[src/rtl/gray_pkg.sv]
// -----------------------------------------------------------------------------
// gray_pkg
//   Shared definitions for the Gray-code counter:
//     GRAY_MAX_WIDTH : widest counter supported (16 bits).
//     step_act_e     : the action taken on a clock edge, in priority order.
//     bin2gray       : binary -> Gray (XOR with itself shifted right by one).
//     gray2bin       : Gray -> binary (prefix XOR from the MSB down).
//   Both helpers work on GRAY_MAX_WIDTH bits. Callers zero-extend narrower
//   values and keep the low WIDTH bits of the result. Zero upper bits do not
//   disturb the low bits in either direction.
// -----------------------------------------------------------------------------
package gray_pkg;

  localparam int GRAY_MAX_WIDTH = 16;

  typedef enum logic [1:0] {
    ACT_HOLD  = 2'd0,
    ACT_COUNT = 2'd1,
    ACT_LOAD  = 2'd2,
    ACT_CLR   = 2'd3
  } step_act_e;

  function automatic logic [GRAY_MAX_WIDTH-1:0] bin2gray(
    input logic [GRAY_MAX_WIDTH-1:0] bin
  );
    return bin ^ (bin >> 1);
  endfunction

  function automatic logic [GRAY_MAX_WIDTH-1:0] gray2bin(
    input logic [GRAY_MAX_WIDTH-1:0] gray
  );
    logic [GRAY_MAX_WIDTH-1:0] bin;
    bin[GRAY_MAX_WIDTH-1] = gray[GRAY_MAX_WIDTH-1];
    for (int i = GRAY_MAX_WIDTH - 2; i >= 0; i--) begin
      bin[i] = bin[i+1] ^ gray[i];
    end
    return bin;
  endfunction

endpackage

[src/rtl/gray_next_logic.sv]
// -----------------------------------------------------------------------------
// gray_next_logic
//   Purely combinational next-state logic for gray_code_counter.
//   Ports:
//     b_q      in  WIDTH  current registered binary count
//     en       in  1      count enable
//     up_dn    in  1      1 = increment, 0 = decrement
//     clr      in  1      clear to zero (highest priority)
//     load     in  1      load load_val (beats en)
//     load_val in  WIDTH  binary value to load
//     b_d      out WIDTH  next binary value
//     g_d      out WIDTH  Gray code of b_d, so the Gray register never lags
//     wrap_d   out 1      this edge is a count step that wraps modulo 2^WIDTH
// -----------------------------------------------------------------------------
module gray_next_logic
  import gray_pkg::*;
#(
  parameter int WIDTH = 4
) (
  input  logic [WIDTH-1:0] b_q,
  input  logic             en,
  input  logic             up_dn,
  input  logic             clr,
  input  logic             load,
  input  logic [WIDTH-1:0] load_val,
  output logic [WIDTH-1:0] b_d,
  output logic [WIDTH-1:0] g_d,
  output logic             wrap_d
);

  step_act_e                 act;
  logic [GRAY_MAX_WIDTH-1:0] g_wide;

  // Priority: clear > load > count > hold.
  always_comb begin
    act = ACT_HOLD;
    if (clr) begin
      act = ACT_CLR;
    end else if (load) begin
      act = ACT_LOAD;
    end else if (en) begin
      act = ACT_COUNT;
    end
  end

  always_comb begin
    // NOTE: every output gets a default before the case, so no path leaves it
    // unassigned and no latch is inferred.
    b_d    = b_q;
    wrap_d = 1'b0;
    unique case (act)
      ACT_CLR:  b_d = '0;
      ACT_LOAD: b_d = load_val;
      ACT_COUNT: begin
        if (up_dn) begin
          b_d    = b_q + WIDTH'(1);
          wrap_d = &b_q;   // all-ones rolls over to zero
        end else begin
          b_d    = b_q - WIDTH'(1);
          wrap_d = ~|b_q;  // zero rolls under to all-ones
        end
      end
      default: ;
    endcase
  end

  // Gray is derived from the next binary value. The Gray register then
  // loads the code for the same value that the binary register loads.
  assign g_wide = bin2gray(GRAY_MAX_WIDTH'(b_d));
  assign g_d    = g_wide[WIDTH-1:0];

  // The upper bits of the widened result are always zero and are not needed.
  if (WIDTH < GRAY_MAX_WIDTH) begin : g_pad
    logic [GRAY_MAX_WIDTH-WIDTH-1:0] unused_hi;
    assign unused_hi = g_wide[GRAY_MAX_WIDTH-1:WIDTH];
  end

endmodule

[src/rtl/gray_code_counter.sv]
// -----------------------------------------------------------------------------
// gray_code_counter
//   Binary up/down counter with a registered Gray-coded copy of the count.
//   Ports:
//     CLK      in  1      rising-edge clock
//     RST      in  1      asynchronous active-high reset
//     EN       in  1      count enable (one step per cycle)
//     UP_DN    in  1      1 = increment, 0 = decrement
//     CLR      in  1      synchronous clear (highest priority)
//     LOAD     in  1      synchronous load of LOAD_VAL
//     LOAD_VAL in  WIDTH  binary value to load
//     B_OUT    out WIDTH  registered binary count
//     G_OUT    out WIDTH  registered Gray code of B_OUT (same cycle, no skew)
//     TC       out 1      terminal count: B_OUT all-ones when counting up,
//                         zero when counting down (combinational)
//     WRAP     out 1      registered one-cycle pulse after a wrapping step
// -----------------------------------------------------------------------------
module gray_code_counter
  import gray_pkg::*;
#(
  parameter int WIDTH = 4
) (
  input  logic             CLK,
  input  logic             RST,
  input  logic             EN,
  input  logic             UP_DN,
  input  logic             CLR,
  input  logic             LOAD,
  input  logic [WIDTH-1:0] LOAD_VAL,
  output logic [WIDTH-1:0] B_OUT,
  output logic [WIDTH-1:0] G_OUT,
  output logic             TC,
  output logic             WRAP
);

  logic [WIDTH-1:0] b_q, b_d;
  logic [WIDTH-1:0] g_q, g_d;
  logic             wrap_q, wrap_d;

  gray_next_logic #(
    .WIDTH(WIDTH)
  ) u_next (
    .b_q     (b_q),
    .en      (EN),
    .up_dn   (UP_DN),
    .clr     (CLR),
    .load    (LOAD),
    .load_val(LOAD_VAL),
    .b_d     (b_d),
    .g_d     (g_d),
    .wrap_d  (wrap_d)
  );

  always_ff @(posedge CLK or posedge RST) begin
    if (RST) begin
      b_q    <= '0;
      g_q    <= '0;
      wrap_q <= 1'b0;
    end else begin
      // NOTE: sequential state uses non-blocking assignments, so every flop
      // samples values from before the edge, whatever the statement order.
      b_q    <= b_d;
      g_q    <= g_d;
      wrap_q <= wrap_d;
    end
  end

  // TC follows the live direction input, so a direction change is visible at once.
  assign TC    = UP_DN ? (&b_q) : (~|b_q);
  assign B_OUT = b_q;
  assign G_OUT = g_q;
  assign WRAP  = wrap_q;

endmodule

[config.mk]
export PLATFORM = ihp-sg13g2
export DESIGN_NAME = gray_code_counter
export DESIGN_NICKNAME = d
export VERILOG_FILES = /design/src/rtl/gray_pkg.sv /design/src/rtl/gray_next_logic.sv /design/src/rtl/gray_code_counter.sv
export SDC_FILE = /design/constraint.sdc
export NUM_CORES = 1
export LEC_CHECK = 0
export ABC_AREA = 1
export BUFFER_PORTS_ARGS = -buffer_cell sg13g2_buf_2
export CAP_MARGIN = 25
export CORE_AREA = 20 20 83 86
export CTS_CLUSTER_DIAMETER = 120
export DETAILED_ROUTE_END_ITERATION = 6
export DIE_AREA = 0 0 103 106
export GPL_ROUTABILITY_DRIVEN = 0
export REMOVE_ABC_BUFFERS = 1
export SYNTH_ARGS = -nofsm -noshare
export SYNTH_HDL_FRONTEND = slang
export SYNTH_SLANG_ARGS = --single-unit
[constraint.sdc]
create_clock -name CLK -period 0.8 [get_ports CLK]
set_input_delay 0.16 -clock CLK [delete_from_list [all_inputs] [get_ports CLK]]
set_output_delay 0.16 -clock CLK [all_outputs]
set_load 0.02 [all_outputs]
# After elaboration in Yosys (flattened, before gate mapping)
# Cells that the tools add are included.
# op_classes
addsub,2
multipliers,0
div_mod_pow,0
magnitude_cmp,0
n_eq_ne,3
shift,0
muxes,7
n_bitwise,1
n_reduce_logical,3
# op_table
op,count
one-hot mux 4 bit (3 select lines),1
"adder 4 x 1 -> 4 bit, second input constant",1
"== test 2 bit, second input constant",2
2-to-1 mux 2 bit,2
2-to-1 mux 4 bit,1
AND reduction 4 bit,1
OR reduction 4 bit,1
"subtractor 4 x 1 -> 4 bit, second input constant",1
XOR 4 x 3 -> 4 bit,1
2-to-1 mux 1 bit,3
"== test 2 x 1 -> 1 bit, second input constant",1
logical NOT 1 bit,1
# totals
register_bits,9
latchBits,0
ramBits,0
romBits,0
output_inout_bits,10
elab_cells,19
mem_count,0

# Depth between registers and ports, before layout
# Gate-level depths: netlist of the first run.
# logic_depth
depth_word,6
ltp_mapped,10

# Modules after synthesis
# Synthesis of the first run repeated with hierarchy kept, for this count alone.
# unflattened
hier_cells,75
hier_area_um2,977.8
# modules_own_cells
module,instances,cells_per_inst,area_per_inst_um2,seq_area_each_um2
gray_code_counter,1,20,522.5,440.9
gray_next_logic,1,55,455.3,0.0

# Worst setup path after synthesis of the first run
# Ideal clock, no wire load.
# synth_path
path_kind,reg-to-reg
startpoint,"register b_q[1], in the netlist B_OUT[1]"
endpoint,"register g_q[1], in the netlist G_OUT[1]"
arrival_ps,772
slack_ps,-99
path_stages_with_launch,7
period_less_slack_ps,899
cell_sequence,dfrbpq_1 > inv_4 > nand2_2 > nand2_2 > xnor2_1 > o21ai_1 > xor2_1
# synth_between
elab_chain_len,4
word_cells_on_any_way,5
cone_classes,2 x add/sub; 2 x mux; 1 x bitwise
# synth_rtl
item,line,text
start: declaration,gray_code_counter.sv:36,"logic [WIDTH-1:0] b_q, b_d;"
start signal: assignment,gray_code_counter.sv:56,b_q <= '0;
start signal: assignment,gray_code_counter.sv:62,b_q <= b_d;
subtractor 4 x 1 -> 4 bit / adder 4 x 1 -> 4 bit (equally long branches),"gray_next_logic.sv:59, gray_next_logic.sv:56",
2-to-1 mux 4 bit,gray_next_logic.sv:55,if (up_dn) begin
one-hot mux 4 bit (3 select lines) (*),gray_next_logic.sv:51,unique case (act)
via b_d[1],gray_code_counter.sv:36,
XOR 4 x 3 -> 4 bit (*),gray_pkg.sv:26,return bin ^ (bin >> 1);
via g_d[1],gray_code_counter.sv:37,"logic [WIDTH-1:0] g_q, g_d;"
end signal: assignment,gray_code_counter.sv:63,g_q <= g_d;
end: declaration,gray_code_counter.sv:37,
# Mark *: on every way through the listed nets, which the timed path passes. The rest lies on a longest branch.

# Worst setup path after layout of the first run
# layout_path
startpoint,"register b_q[1], in the netlist B_OUT[1]"
endpoint,output port TC
# layout_between
elab_chain_len,3
word_cells_on_any_way,4
cone_classes,1 x mux; 3 x reduce/logical
# layout_rtl
item,line,text
OR reduction 4 bit,gray_code_counter.sv:69,assign TC = UP_DN ? (&b_q) : (~|b_q);
logical NOT 1 bit,gray_code_counter.sv:69,
2-to-1 mux 1 bit (*),gray_code_counter.sv:69,
end: declaration,gray_code_counter.sv:32,"output logic TC,"
# Every way passes the cells marked *; elsewhere a longest branch is shown, timed or not.

==> run_results.csv, run 1 <==
group,metric,value,unit
final_layout,post_route_cells_drive_above_1_share,41.7,%
floorplan,tap_cells,0,
floorplan,design.core.area,3770,sq um
clock_tree,clock_path_buffers,2,
grt,globalRouteTotalUtil,2.93,%
synth,synth_compound_gate_area_share,5.98,%
clock_tree,cts_num_sinks,8,
sta,timing.slew.headroom,91.8,%
worst_setup_path,worst_ep_arrival_time,0.77,ns
synth,yosys_warnings,1,
synth,synth.avg_cell_area,13.9,sq um
clock_tree,clkSlewWorstSetupHoldPaths,0.05,ns
floorplan,die_area,10900,sq um
power_and_ir_drop,power.leakage,159,nW
floorplan,die_x,103,microns
floorplan,starting_density_of_the_core,22.5,%
detailed_routing,detailroute.via_count,496,
worst_setup_path,path_class,"flop to primary output",
sta,final_period_minus_worst_setup_slack,0.927,ns
final_layout,insertedDiodeCount,0,
power_and_ir_drop,p_total,1.01,mW
placed_design,dp_worst_setup_slack,-0.175,ns
worst_setup_path,cp.required,0.64,ns
outcome,run_status,"finished with violations",
floorplan,die_height,106,microns
detailed_routing,wire_per_inst,18.2,microns
hold_path,worstHoldPathType,"input port to flop",
sta,tightest_slew,0.206,ns
sta,rsz0062_at_grt,"yes",
final_layout,fillers,267,
power_and_ir_drop,irDropWorstVdd,6.89,mV
sta,finalCritPeriodShare,116,%
sta,timing.final.max_slew_violations,0,
worst_setup_path,peak_fanout_along_the_critical_path,5,
worst_setup_path,worst-r2r-cell-count,8,
outcome,failed_checks,"setup timing",
detailed_routing,initialDrtViolationCount,15,
clock_tree,clock_tree_from_tritoncts,"built",
final_layout,most-common-layout-cells,"sg13g2_buf_2, sg13g2_buf_1, sg13g2_nand2_1, sg13g2_nand3_1, sg13g2_nand2_2",
floorplan,placement_rows,16,
clock_tree,clk_latency,0.15,ns
final_layout,final_util,34.4,%
synth,synth-seq-area-share,46.3,%
power_and_ir_drop,power.density,777,nW/um^2
synth,simple_gate_fraction_of_synth_area,33.4,%
sta,fmaxAchievable,1.08,GHz
placed_design,hpwl,1620,microns
floorplan,io_pins,20,
synth,synthesis.area,847,sq um
flow_run,drv_cap,0,
synth,ys_seq_elements,8,
grt,global_route_wire_length_before_repair,3520,microns
sta,final.setup_skew,0.00310,ns
worst_setup_path,end_kind,"primary output",
detailed_routing,wirelength,1960,microns
clock_tree,cts_inserted_buffers,3,
detailed_routing,ant_nets,0,
clock_tree,h_tree_level_count,1,
final_layout,design.final.nets,120,
synth,synthDistinctLibCells,16,
worst_setup_path,worst_setup_path_start_kind,"flop",
grt,pin_count_of_the_biggest_net_entering_global_routing,9,
detailed_routing,detail_route.vias_per_cell,4.59,
grt,antenna_found_initial,0,
sta,post-route-worst-setup-slack,-0.127,ns
detailed_routing,post-route-drc-count,0,
synth,mux_share_of_post_synthesis_cell_area,0,%
synth,synth_comb_area_leader,"simple AND/OR/NAND/NOR gates",
synth,synth_xor_xnor_area_share,5.14,%
final_layout,areaGrowthSynthToFinish,53.1,%
synth,netlist_instances,61,
clock_tree,root_buffer,"sg13g2_buf_2",
grt,remaining_overflow_grt,0,
grt,first_global_vias,580,
sta,finalSetupViolCount,6,
hold_path,worst_hold_path.num_cells,3,
sta,hold_violations,0,
worst_setup_path,setup.reg_to_reg.worst_slack,-0.12,ns
placed_design,port-buffer-count,19,
sta,fanout_violations,0,
detailed_routing,drt-pass1-iter-count,3,
## what timing repair did
item,in CTS,in global routing
resized for setup,8,7
hold endpoints to repair,0,0
setup buffers,7,2
pin swaps,7,3
hold buffers,0,0
endpoints found under the setup margin,7,9
## stage by stage
stage,hold WS (ns),area [sq um],cells,setup TNS (ns)
final,0.255,1300,108,-0.590
after global placement,0.402,1150,98,-0.506
after CTS,0.248,1260,108,-0.485
after detailed placement,0.406,1150,98,-0.669
after global routing,0.263,1300,108,-1.08
after floorplan,0.282,840,60,-0.262
## flip-flops by register name (all words and copies together) (netlist names)
name   flops
G_OUT      3
B_OUT      4
WRAP       1
## report_power, final
part | switching, mW | internal (mW)
clock | 0.0778 | 0.0739
combinational | 0.129 | 0.119
sequential | 0.0152 | 0.593
## per-layer routing
layer	global-route usage, %	routed length [microns]	vias up
Metal4	0	0	0
Metal1	-	-	292
Metal2	7.91	1090	204
Metal3	4.34	870	0
Metal5	0	0	-
## Yosys cell counts (all sizes together)
| library cell | number | area (sq um) |
|---|---|---|
| nand2 | 17 | 138 |
| dfrbpq | 8 | 392 |
| buf | 1 | 7.26 |
| xnor2 | 1 | 14.5 |
| inv | 11 | 70.8 |
| nor2 | 4 | 29.0 |
| xor2 | 2 | 29.0 |
| nand3 | 9 | 81.6 |
| a21oi | 1 | 9.07 |
| a22oi | 3 | 32.5 |
| nor3 | 1 | 16.3 |
| nand2b | 2 | 18.1 |
| o21ai | 1 | 9.07 |
## worst max-delay path, cell delays in order, from the launching register on
cell and delay [ns]:
sg13g2_dfrbpq_2 0.22, sg13g2_nand3_1 0.10, sg13g2_buf_1 0.09, sg13g2_nor2_2 0.05
sg13g2_a21oi_2 0.04, sg13g2_inv_2 0.04, sg13g2_buf_8 0.07
## cell families (layout without fill, tap and decap cells)
logic type	after synthesis	after routing
buf+inv	12	59
simple gates	33	33
compound gates	5	5
flops	8	8
xor+xnor	3	3
## path summary, 6_finish.rpt
kind | start | end
max in group asynchronous | RST | B_OUT[2]
worst max-delay path | B_OUT[1] | TC
worst min-delay path | LOAD_VAL[0] | B_OUT[0]
min in group asynchronous | RST | B_OUT[0]
worst min register to register | B_OUT[3] | G_OUT[2]
worst max register to register | B_OUT[0] | G_OUT[2]
## area by class of cell
class	count	area [sq um]	area share, %
clock buffer	3	27.2	2.10
inverter	11	72.6	5.59
timing repair buffer	45	396	30.5
multi-input combinational	41	405	31.2
sequential	8	397	30.6
Note: power is estimated with default switching activity, not from simulation.
==> run 2: changes to the inputs <==
SYNTH_HIERARCHICAL = 1   (was not set)
==> run 2 against run 1 <==
  * The run still ends with setup timing unresolved
  * Setup slack got worse by 0.019 ns
  * Clock power increased by 13%
  * Fmax decreased by 2.0%
  * Highest routed layer is now Metal4
  * Critical path type unchanged
  * Critical path depth unchanged
  * Via count increased by 19%
  * Largest power group unchanged
  * Synthesized cell count increased by 23%
  * Core utilization increased by 5.4 points
  * Clock skew increased by 0.0031 ns
  * Final area increased by 16%
==> run_results.csv, run 2 <==
group,metric,value,unit
grt,global_route_wire_length_before_repair,3770,microns
final_layout,post_route_cells_drive_above_1_share,38.9,%
sta,fmaxAchievable,1.06,GHz
worst_setup_path,path_class,"flop to primary output",
final_layout,most-common-layout-cells,"sg13g2_buf_2, sg13g2_buf_1, sg13g2_nand2_1, sg13g2_inv_1",
detailed_routing,drt-pass1-iter-count,4,
power_and_ir_drop,p_total,1.14,mW
detailed_routing,drt-metal2-wl,1330,microns
detailed_routing,detail_route.vias_per_cell,4.69,
detailed_routing,metal4WireLength,4,microns
sta,finalCritPeriodShare,118,%
clock_tree,h_tree_level_count,1,
power_and_ir_drop,power.leakage,147,nW
synth,synth.avg_cell_area,13.0,sq um
clock_tree,clock_tree_from_tritoncts,"built",
detailed_routing,wire_per_inst,18.0,microns
final_layout,design.final.nets,137,
clock_tree,cts_inserted_buffers,3,
worst_setup_path,critical_path.reg2reg.startpoint,"B_OUT[0]",
placed_design,hpwl,1790,microns
grt,first_global_vias,614,
sta,fanout_violations,0,
detailed_routing,ant_nets,0,
sta,final.setup_skew,0.00617,ns
synth,synthDominantAreaCellType,"sg13g2_dfrbpq_1",
synth,synthesis.area,978,sq um
worst_setup_path,worst_ep_arrival_time,0.79,ns
clock_tree,clk_latency,0.16,ns
power_and_ir_drop,irDropWorstVdd,3.10,mV
detailed_routing,initialDrtViolationCount,18,
synth,ys_top_cells_by_area,"sg13g2_dfrbpq_1, sg13g2_nand2_1, sg13g2_inv_1",
floorplan,die_height,106,microns
sta,timing.final.max_slew_violations,0,
synth,yosys_warnings,4,
sta,finalSetupViolCount,8,
worst_setup_path,peak_fanout_along_the_critical_path,3,
placed_design,port-buffer-count,19,
floorplan,design.core.area,3770,sq um
clock_tree,cts-hold-fix-buffers,0,
floorplan,io_pins,20,
floorplan,placement_rows,16,
floorplan,starting_density_of_the_core,25.9,%
synth,synth-main-ff-cell,"sg13g2_dfrbpq_1",
synth,synthDistinctLibCells,13,
sta,tightest_slew,0.181,ns
floorplan,die_x,103,microns
sta,tightest_hold_margin,0.240,ns
detailed_routing,detailroute.via_count,591,
outcome,run_status,"finished with violations",
synth,ys_top_cells_by_count,"sg13g2_nand2_1, sg13g2_inv_1, sg13g2_dfrbpq_1",
final_layout,final_common_cell,"sg13g2_buf_2",
hold_path,worstHoldPathType,"input port to flop",
worst_setup_path,worstReg2RegEnd,"G_OUT[2]",
synth,netlist_instances,75,
synth,synth_most_common_cell,"sg13g2_nand2_1",
floorplan,die_area,10900,sq um
synth,synth-seq-area-share,45.1,%
sta,rsz0062_at_grt,"yes",
clock_tree,clock_path_buffers,2,
grt,antenna_found_initial,0,
sta,hold_violations,0,
sta,final_period_minus_worst_setup_slack,0.947,ns
floorplan,tap_cells,0,
clock_tree,cts_num_sinks,9,
hold_path,timing.hold.worst.start,"LOAD_VAL[0]",
worst_setup_path,setup.reg_to_reg.worst_slack,-0.09,ns
synth,post-synth-top-area-fraction,45.1,%
worst_setup_path,end_kind,"primary output",
synth,ys_seq_elements,9,
sta,post-route-worst-setup-slack,-0.147,ns
grt,pin_count_of_the_biggest_net_entering_global_routing,9,
hold_path,min_delay_worst_endpoint,"B_OUT[0]",
flow_run,drv_cap,0,
clock_tree,root_buffer,"sg13g2_buf_2",
clock_tree,clkSlewWorstSetupHoldPaths,0.05,ns
outcome,failed_checks,"setup timing",
detailed_routing,wl_metal3,931,microns
detailed_routing,post-route-drc-count,0,
grt,remaining_overflow_grt,0,
worst_setup_path,worst_setup_path_start_kind,"flop",
hold_path,worst_hold_path.num_cells,3,
power_and_ir_drop,power.density,763,nW/um^2
sta,timing.slew.headroom,92.8,%
detailed_routing,wirelength,2260,microns
final_layout,areaGrowthSynthToFinish,53.4,%
grt,globalRouteTotalUtil,3.10,%
final_layout,insertedDiodeCount,0,
worst_setup_path,cp.required,0.64,ns
worst_setup_path,worst-r2r-cell-count,10,
## run 2: routing by layer
layer | vias to the layer above | track usage (%) | part of all wire [%]
Metal1 | 341 | - | -
Metal2 | 248 | 8.51 | 59
Metal3 | 2 | 4.51 | 41
Metal4 | 0 | 0 | 0.18
Metal5 | - | 0 | 0
## run 2: metrics by stage
stage / cells / utilization (%) / setup TNS [ns] / cell area [sq um] / setup slack (ns)
finish: 126 / 39.8 / -0.671 / 1500 / -0.147
global route: 126 / 39.8 / -1.37 / 1500 / -0.217
CTS: 125 / 39.3 / -0.562 / 1480 / -0.0963
detailed placement: 113 / 34.6 / -0.569 / 1300 / -0.122
global placement: 113 / 34.6 / -0.476 / 1300 / -0.104
floorplan: 74 / - / -0.300 / 971 / -0.109
## run 2: area by class of cell
| cell class | instances | area, sq um |
|---|---|---|
| flip-flops and latches | 9 | 448 |
| fillers | 262 | 2270 |
| repair buffers | 48 | 454 |
| clock inverters | 1 | 5.44 |
| inverters | 14 | 79.8 |
| multi-input cells | 51 | 486 |
| clock buffers | 3 | 27.2 |
## run 2: where the power goes
| group | total [mW] | switching (mW) | internal (mW) |
|---|---|---|---|
| combinational | 0.289 | 0.147 | 0.142 |
| sequential | 0.685 | 0.0180 | 0.667 |
| clock | 0.171 | 0.0929 | 0.0781 |
| total | 1.14 | 0.258 | 0.887 |
## run 2: logic make-up after synthesis
| logic type | synth area share, % |
|---|---|
| AO/OA/AOI/OAI | 6.29 |
| XOR/XNOR | 5.94 |
| AND/OR/NAND/NOR | 34.1 |
| buffers and inverters | 8.54 |
| flip-flops | 45.1 |
## run 2: timing repair
item | 4_1_cts | 5_1_grt
pin swaps | 9 | 3
gates resized for setup | 18 | 3
endpoints found under the hold margin | 0 | 0
setup buffers | 8 | 1
endpoints found under the setup margin | 9 | 9
gates cloned | 0 | 0
## run 2: worst max path at each step
stage	start	end	slack, ns	cells past startpoint
after floorplan	B_OUT[1]	G_OUT[1]	-0.11	4
after detailed placement	UP_DN	G_OUT[2]	-0.12	9
after global placement	UP_DN	G_OUT[1]	-0.10	5
after global routing	B_OUT[0]	TC	-0.22	6
after CTS	B_OUT[3]	TC	-0.1	6
final	B_OUT[0]	TC	-0.15	6
## run 2: critical path, stage by stage (launching register included)
cell,delay (ns)
sg13g2_dfrbpq_2,0.21
sg13g2_buf_2,0.09
sg13g2_nand2_2,0.05
sg13g2_nor2b_1,0.08
sg13g2_nand2_2,0.06
sg13g2_nand2_1,0.04
sg13g2_buf_2,0.10
